[config.mk]
export PLATFORM = asap7
export DESIGN_NAME = button_debouncer
export DESIGN_NICKNAME = d
export VERILOG_FILES = /design/src/rtl/button_debouncer_pkg.sv /design/src/rtl/button_debouncer_sync_2ff.sv /design/src/rtl/button_debouncer.sv
export SDC_FILE = /design/constraint.sdc
export NUM_CORES = 1
export LEC_CHECK = 0
export BUFFER_PORTS_ARGS = -buffer_cell BUFx2_ASAP7_75t_R
export CELL_PAD_IN_SITES_DETAIL_PLACEMENT = 1
export CELL_PAD_IN_SITES_GLOBAL_PLACEMENT = 1
export CORE_MARGIN = 1.2
export CORE_UTILIZATION = 55
export CORNER = BC
export CTS_BUF_LIST = BUFx2_ASAP7_75t_R BUFx4_ASAP7_75t_R BUFx8_ASAP7_75t_R
export DETAILED_ROUTE_END_ITERATION = 12
export GPL_TIMING_DRIVEN = 0
export PLACE_DENSITY_LB_ADDON = 0.1
export SLEW_MARGIN = 5
export SYNTH_ARGS = -nofsm -noshare
export SYNTH_HDL_FRONTEND = slang
export SYNTH_SLANG_ARGS = --single-unit
[constraint.sdc]
# times in ps, capacitances in fF
create_clock -name WB_CLK -period 460 [get_ports WB_CLK]
set_input_delay 0 -clock WB_CLK [delete_from_list [all_inputs] [get_ports WB_CLK]]
set_output_delay 0 -clock WB_CLK [all_outputs]
set_load 0.5 [all_outputs]
[src/rtl/button_debouncer_pkg.sv]
// Shared state encoding and counter widths for the button debouncer.
package button_debouncer_pkg;

  localparam int DB_CNT_W   = 16;
  localparam int HOLD_CNT_W = 24;

  typedef enum logic [1:0] {
    ST_IDLE       = 2'd0,
    ST_PRESS_DB   = 2'd1,
    ST_HELD       = 2'd2,
    ST_RELEASE_DB = 2'd3
  } state_t;

endpackage

[src/rtl/button_debouncer_sync_2ff.sv]
// Two-flop synchronizer for a single asynchronous input bit.
module sync_2ff #(
  parameter logic RST_VAL = 1'b0
) (
  input  logic clk_i,
  input  logic rst_ni,
  input  logic d_i,
  output logic q_o
);

  logic meta_q;
  logic sync_q;

  // Two-stage capture; both stages park at RST_VAL while reset is low.
  always_ff @(posedge clk_i or negedge rst_ni) begin
    if (!rst_ni) begin
      meta_q <= RST_VAL;
      sync_q <= RST_VAL;
    end else begin
      meta_q <= d_i;
      sync_q <= meta_q;
    end
  end

  assign q_o = sync_q;

endmodule

[src/rtl/button_debouncer.sv]
// Button debouncer: synchronizes the pad, debounces press and release,
// and reports press/release/long-press strobes plus a 3-bit press count.
module button_debouncer
  import button_debouncer_pkg::*;
#(
  parameter logic [DB_CNT_W-1:0]   DEBOUNCE_CYCLES   = 16'd50000,
  parameter logic [HOLD_CNT_W-1:0] LONG_PRESS_CYCLES = 24'd12000000,
  parameter logic                  ACTIVE_LOW        = 1'b1
) (
  input  logic       WB_CLK,
  input  logic       WB_RST_N,
  input  logic       btn_raw,
  output logic       btn_level,
  output logic       press_pulse,
  output logic       release_pulse,
  output logic       long_pulse,
  output logic [2:0] press_count
);

  localparam int DBW1 = DB_CNT_W + 1;

  logic pad_sync;
  logic pressed;

  // In reset the synchronizer holds the idle (unpressed) pad level.
  sync_2ff #(
    .RST_VAL (ACTIVE_LOW)
  ) u_sync (
    .clk_i  (WB_CLK),
    .rst_ni (WB_RST_N),
    .d_i    (btn_raw),
    .q_o    (pad_sync)
  );

  assign pressed = ACTIVE_LOW ? ~pad_sync : pad_sync;

  state_t                state_q,  state_d;
  logic [DB_CNT_W-1:0]   db_cnt_q, db_cnt_d;
  logic [HOLD_CNT_W-1:0] hold_q,   hold_d;
  logic                  press_q,  press_d;
  logic                  rel_q,    rel_d;
  logic                  long_q,   long_d;
  logic [2:0]            cnt_q,    cnt_d;
  logic                  db_done;

  // The sample that moved the FSM into a debounce state is the first of the
  // run, so the counter only has to cover the remaining samples. A debounce
  // state always lasts at least one cycle.
  assign db_done = ({1'b0, db_cnt_q} + DBW1'(2)) >= {1'b0, DEBOUNCE_CYCLES};

  // Next-state, counter and strobe logic.
  always_comb begin
    state_d  = state_q;
    db_cnt_d = db_cnt_q;
    hold_d   = hold_q;
    press_d  = 1'b0;
    rel_d    = 1'b0;
    long_d   = 1'b0;
    cnt_d    = cnt_q;

    // Hold time advances in HELD and RELEASE_DB and saturates at the
    // long-press threshold, so the long strobe can only fire once per press.
    if ((state_q == ST_HELD) || (state_q == ST_RELEASE_DB)) begin
      if (hold_q != LONG_PRESS_CYCLES) begin
        hold_d = hold_q + HOLD_CNT_W'(1);
        long_d = ((hold_q + HOLD_CNT_W'(1)) == LONG_PRESS_CYCLES);
      end
    end

    case (state_q)
      ST_IDLE: begin
        db_cnt_d = '0;
        hold_d   = '0;
        if (pressed) state_d = ST_PRESS_DB;
      end
      ST_PRESS_DB: begin
        if (!pressed) begin
          state_d  = ST_IDLE;
          db_cnt_d = '0;
        end else if (db_done) begin
          state_d  = ST_HELD;
          db_cnt_d = '0;
          hold_d   = '0;
          press_d  = 1'b1;
          cnt_d    = cnt_q + 3'd1;
        end else begin
          db_cnt_d = db_cnt_q + DB_CNT_W'(1);
        end
      end
      ST_HELD: begin
        if (!pressed) begin
          state_d  = ST_RELEASE_DB;
          db_cnt_d = '0;
        end
      end
      ST_RELEASE_DB: begin
        if (pressed) begin
          state_d  = ST_HELD;
          db_cnt_d = '0;
        end else if (db_done) begin
          state_d  = ST_IDLE;
          db_cnt_d = '0;
          hold_d   = '0;
          rel_d    = 1'b1;
        end else begin
          db_cnt_d = db_cnt_q + DB_CNT_W'(1);
        end
      end
      default: begin
        state_d  = ST_IDLE;
        db_cnt_d = '0;
        hold_d   = '0;
      end
    endcase
  end

  // State, counters and registered strobes; reset clears everything.
  always_ff @(posedge WB_CLK or negedge WB_RST_N) begin
    if (!WB_RST_N) begin
      state_q  <= ST_IDLE;
      db_cnt_q <= '0;
      hold_q   <= '0;
      press_q  <= 1'b0;
      rel_q    <= 1'b0;
      long_q   <= 1'b0;
      cnt_q    <= '0;
    end else begin
      state_q  <= state_d;
      db_cnt_q <= db_cnt_d;
      hold_q   <= hold_d;
      press_q  <= press_d;
      rel_q    <= rel_d;
      long_q   <= long_d;
      cnt_q    <= cnt_d;
    end
  end

  assign btn_level     = (state_q == ST_HELD) || (state_q == ST_RELEASE_DB);
  assign press_pulse   = press_q;
  assign release_pulse = rel_q;
  assign long_pulse    = long_q;
  assign press_count   = cnt_q;

endmodule
==> results_dict.tcl, run 1 <==
set metrics [dict create \
    setup_viol 0 \
    cp.depth 7 \
    yosysWarnings 1 \
    hp-class "in -> async" \
    cp_slowest_cell "DFFASRHQNx1" \
    fin_cells 417 \
    area_growth_pct 14.2 \
    syn_inst 280 \
    drtAntennaViolNets 0 \
    cts.sinks 50 \
    period_share_pct 57.5 \
    grt_max_degree 30 \
    finalMaxSlewViolations 0 \
    dp_cells 400 \
    crit_required_ps 489 \
    r2r_slack_ps 196 \
    num_rows 31 \
    core_area_sq_um 71.9 \
    cts_buffers 5 \
    cts-root-buf "BUFx2" \
    crit_type "reg -> reg" \
    timing.hold.ws_ps 2.12 \
    grt_pass1_wl_mm 1.29 \
    start_kind "flip-flop" \
    grt_pass1_vias 2640 \
    crit_fanout 7 \
    power_mw 0.183 \
    synthesis.area_sq_um 41.4 \
    die_height_um 11.1 \
    p_leak_nw 22.9 \
    fillers 543 \
    die_x_um 11.1 \
    drt-pass1-iter-count 4 \
    cts_resized 0 \
    grt.overflow.total 0 \
    drt-total-wl_um 795 \
    drc 0 \
    htreeDepth 2 \
    critPathTopFamily "simple AND/OR/NAND/NOR gates" \
    first_iter_violations 84 \
    synthFlopType "DFFASRHQNx1" \
    slew_headroom_pct 67.3 \
    max_freq_ghz 3.78 \
    synthArstFlopShare_pct 100 \
    port_buffers 9 \
    reg2reg_depth 7 \
    track_usage_pct 8.10 \
    path_cells "OR4x2 > OR5x1 > BUFx3 > OR3x2 > OR4x1 > OAI21x1 > AND5x2" \
    finalHoldViolations 0 \
    clk_pin_slew_ps 37 \
    cap_violations 0 \
    dp_hpwl_um 558 \
    endpoint_kind "flip-flop" \
    crit_buf_inv 1 \
    die-area_sq_um 123 \
    cts_tree "built" \
    antennaDiodeCount 0 \
    finClkSkew_ps 5.37 \
    num-nets-final 357 \
    avgSynthCellArea_sq_um 0.148 \
    status "finished clean" \
    dr_total_vias 2896 \
    cp_slowest_stage_delay_ps 59 \
    cts_buffer_depth 2 \
    synth-seq-cells 50 \
    drive_gt1_share_pct 28.5 \
    worstSkewPairLatency_ps 44 \
    ys_types 37 \
    arrival_ps 294 \
    gp_congestion 0.533 \
    ys_seq_area_share_pct 45.7 \
    avgViaCountPerCell 6.94 \
    io_pins 10 \
    fin_setup_tns_ps 0 \
    rsz0062_at_grt "no" \
    vdd_drop_max_v 0.00134 \
    wl_per_cell_um 1.91 \
    worst_slew_pin_slew_ps 105 \
    start_util_pct 57.7 \
    period_needed_ps 264 \
    p_per_area_mw_per_mm2 3880 \
]
==> registers in the layout, indices dropped and copies added, names as in the netlist, 2 cells and up <==
name         flops
db_cnt_q        16
press_count      3
state_q          2
hold_q          24
==> report_power, final <==
| part | total (mW) | switching (mW) | internal, mW |
|---|---|---|---|
| clock network | 0.0757 | 0.0563 | 0.0194 |
| logic | 0.0159 | 0.0122 | 0.00366 |
| registers | 0.0918 | 0.000638 | 0.0911 |
==> kinds of logic (layout without fill, tap and decap cells) <==
| group | count (synthesis) | after routing | share of synthesized area [%] |
|---|---|---|---|
| compound gates | 40 | 40 | 11.1 |
| other cells | 1 | 50 | 0.106 |
| flops | 50 | 50 | 45.7 |
| buf+inv | 37 | 63 | 5.17 |
| xor+xnor | 18 | 18 | 7.00 |
| simple gates | 134 | 134 | 30.9 |
==> final cells by class <==
type	instances	area (sq um)	share of cell area, %
plain buffers	14	1.14	2.40
multi-input cells	192	20.3	42.9
tie cells	50	2.19	4.62
flip-flops and latches	50	19.0	40.1
inverters	23	1.01	2.13
well taps	62	1.81	3.82
clock buffers	5	0.365	0.770
repair buffers	18	1.31	2.77
clock inverters	3	0.248	0.524
==> worst reg2reg max path, delay by kind of cell (launching register included) <==
family,cells,stage delay [ps]
flops,1,59
compound gates,1,8
buf+inv,1,19
simple gates,5,164
==> per-stage QoR <==
stage | setup WS [ps] | area, sq um | util [%]
global placement | 206 | 46.0 | 64.1
detailed placement | 205 | 46.0 | 64.1
CTS | 197 | 47.3 | 65.8
finish | 196 | 47.3 | 65.8
floorplan | 213 | 43.6 | -
global route | 188 | 47.3 | 65.8
==> final timing paths <==
kind | to | start
max | long_pulse | hold_q[1]
min | db_cnt_q[15] | WB_RST_N
max reg2reg | long_pulse | hold_q[1]
min reg2reg | u_sync.q_o | u_sync.meta_q
max in group asynchronous | hold_q[2] | WB_RST_N
min in group WB_CLK | u_sync.meta_q | btn_raw
==> Yosys cell counts (6+ instances only) <==
library cell | count | share of area, %
AND2x2 | 8 | 1.7
AND3x1 | 29 | 6.1
AO21x1 | 12 | 2.5
BUFx2 | 10 | 1.8
DFFASRHQNx1 | 50 | 46
INVx1 | 23 | 2.4
NAND2x1 | 20 | 4.2
NOR2x1 | 8 | 1.7
OAI21x1 | 13 | 3.7
OR2x2 | 13 | 2.7
OR3x1 | 22 | 4.6
OR4x1 | 10 | 2.5
XNOR2x2 | 6 | 2.3
XOR2x2 | 11 | 4.3
==> cell usage in the layout (no fill, tap or decap), types with 10 or more instances in the layout <==
master,n
OR3x1,22
OR4x1,10
OR2x2,13
DFFASRHQNx1,50
OAI21x1,13
INVx1,23
AO21x1,12
XOR2x2,11
AND3x1,29
TIEHIx1,50
NAND2x1,20
BUFx2,33
==> metal layers <==
| metal | routed length [um] | vias to the layer above | track usage, % |
|---|---|---|---|
| M2 | 316 | 1675 | 19.2 |
| M5 | 9 | 0 | 1.73 |
| M4 | 54 | 13 | 1.57 |
| M3 | 415 | 143 | 16.9 |
| M6 | 0 | 0 | 0 |
| M7 | 0 | - | 0 |
| M1 | - | 1065 | - |
==> what timing repair did <==
item,CTS,global route
hold buffers,9,0
setup buffers,0,0
endpoints found under the hold margin,49,0
setup endpoints to repair,0,0
Power figures use the tool's default switching activity.
==> run 2, diff against run 1 <==
--- a/config.mk
+++ b/config.mk
@@ -9,7 +9,7 @@
 export CELL_PAD_IN_SITES_DETAIL_PLACEMENT = 1
 export CELL_PAD_IN_SITES_GLOBAL_PLACEMENT = 1
 export CORE_MARGIN = 1.2
-export CORE_UTILIZATION = 55
+export CORE_UTILIZATION = 52
 export CORNER = BC
 export CTS_BUF_LIST = BUFx2_ASAP7_75t_R BUFx4_ASAP7_75t_R BUFx8_ASAP7_75t_R
 export DETAILED_ROUTE_END_ITERATION = 12
==> constraint.sdc (replaced) <==
# times in ps, capacitances in fF
create_clock -name WB_CLK -period 255 [get_ports WB_CLK]
set_input_delay 0 -clock WB_CLK [delete_from_list [all_inputs] [get_ports WB_CLK]]
set_output_delay 0 -clock WB_CLK [all_outputs]
set_load 0.5 [all_outputs]
==> results_dict.tcl, run 2 (synthesis gave the netlist of run 1 again) <==
set metrics [dict create \
    status "finished clean" \
    drc 0 \
    p_per_area_mw_per_mm2 6990 \
    finalHoldViolations 0 \
    gp_congestion 0.542 \
    hp-class "in -> reg" \
    fin_area_sq_um 49.0 \
    largest_reg_flops 24 \
    worst_slew_pin_slew_ps 140 \
    dr_total_vias 2903 \
    largest_register "hold_q" \
    dp_cells 402 \
    cts_buffers 5 \
    track_usage_pct 7.88 \
    num_rows 32 \
    antennaDiodeCount 0 \
    period_share_pct 98.3 \
    multi_input_area_sq_um 20.3 \
    crit_buf_inv 1 \
    drtAntennaViolNets 0 \
    cap_violations 0 \
    dp_hpwl_um 543 \
    area_growth_pct 18.2 \
    max_freq_ghz 3.99 \
    crit_type "reg -> reg" \
    pre_cts_ws_ps -1.51 \
    grt_pass1_wl_mm 1.30 \
    cp_slowest_stage_delay_ps 56 \
    crit_fanout 7 \
    period_needed_ps 251 \
    die-area_sq_um 128 \
    grt_pass1_vias 2685 \
    layout_common_cells "DFFASRHQNx1 (50), TIEHIx1 (50), BUFx2 (33), AND3x1 (29), INVx1 (23)" \
    finClkSkew_ps 5.56 \
    dpl_cell_area_sq_um 46.1 \
    grt_max_degree 45 \
    die_height_um 11.3 \
    m2_length_um 331 \
    cts.sinks 50 \
    endpoint_kind "flip-flop" \
    core_area_sq_um 76.5 \
    path_cells "OR4x2 > OR5x1 > BUFx3 > OR3x2 > OR4x1 > OAI21x1 > AND5x2" \
    finalMaxSlewViolations 0 \
    setup_viol 0 \
    wl_m4_um 52 \
    num-nets-final 375 \
    drt-pass1-iter-count 2 \
    dr.max_layer_used "M5" \
    wl_per_cell_um 1.81 \
    cts_buffer_depth 2 \
    worstSkewPairLatency_ps 44 \
    cp_slowest_cell "DFFASRHQNx1" \
    avgViaCountPerCell 6.64 \
    crit_required_ps 285 \
    setup_ws_ps 4.21 \
    first_iter_violations 112 \
    vdd_drop_max_v 0.00266 \
    start_util_pct 54.2 \
    drt-total-wl_um 790 \
    fillers 573 \
    slew_headroom_pct 56.2 \
    critPathTopFamily "simple AND/OR/NAND/NOR gates" \
    htreeDepth 2 \
    cts-root-buf "BUFx2" \
    power_mw 0.342 \
    arrival_ps 280 \
    io_pins 10 \
    register_area_sq_um 19.0 \
    rsz0062_at_grt "no" \
    fin_cells 437 \
    grt.overflow.total 0 \
    start_kind "flip-flop" \
    die_x_um 11.3 \
    port_buffers 9 \
    drive_gt1_share_pct 32.4 \
    clk_pin_slew_ps 34 \
    cts_tree "built" \
    route.m3.wl_um 397 \
    p_leak_nw 25.7 \
]
run 2: cell type report:
cell class / instances / area share (%)
multi-input combinational: 192 / 41.5
inverter: 23 / 2.05
buffer: 13 / 2.02
tie: 50 / 4.46
clock buffer: 6 / 1.10
clock inverter: 2 / 0.298
tap: 64 / 3.81
sequential: 50 / 38.7
timing repair buffer: 37 / 6.07
run 2: power breakdown:
part           switching, mW  leakage (nW)  total [mW]  internal, mW
Sequential           0.00102          5.03       0.165         0.164
Clock                 0.0989         0.468       0.148        0.0493
Combinational         0.0219          20.2      0.0288       0.00686
run 2: path summary, 6_finish.rpt:
check	startpoint	end	slack, ps	depth (start not counted)
worst max-delay path	hold_q[6]	long_pulse	4	7
worst min-delay path	btn_raw	u_sync.meta_q	14	6
worst max register to register	hold_q[6]	long_pulse	4	7
worst min register to register	u_sync.meta_q	u_sync.q_o	33	1
max in group asynchronous	WB_RST_N	press_pulse	172	5
min in group asynchronous	WB_RST_N	press_count[0]	15	4
run 2: timing repair:
action,in CTS,in global routing
pin swaps,2,6
gates cloned,0,0
endpoints found under the hold margin,49,3
resized for setup,1,1
hold buffers,7,2
setup buffers,10,9
setup endpoints to repair,5,6
run 2: metal layers:
| metal | vias to the layer above | track usage, % |
|---|---|---|
| M7 | - | 0 |
| M6 | 0 | 0 |
| M5 | 0 | 1.55 |
| M4 | 11 | 1.92 |
| M3 | 113 | 15.8 |
| M2 | 1679 | 19.0 |
| M1 | 1100 | - |
run 2: metrics by stage:
step | setup TNS, ps | hold slack, ps | utilization [%]
after floorplan | 0 | -25.8 | -
after global routing | 0 | 11.1 | 64.0
after CTS | 0 | 0.302 | 63.0
final | 0 | 13.6 | 64.0
after detailed placement | -2.92 | 1.48 | 60.3
after global placement | 0 | 1.16 | 60.3
run 2: worst min-delay path: cells and delay by family:
kind / cells / cell delay, ps
buffers and inverters: 6 / 71
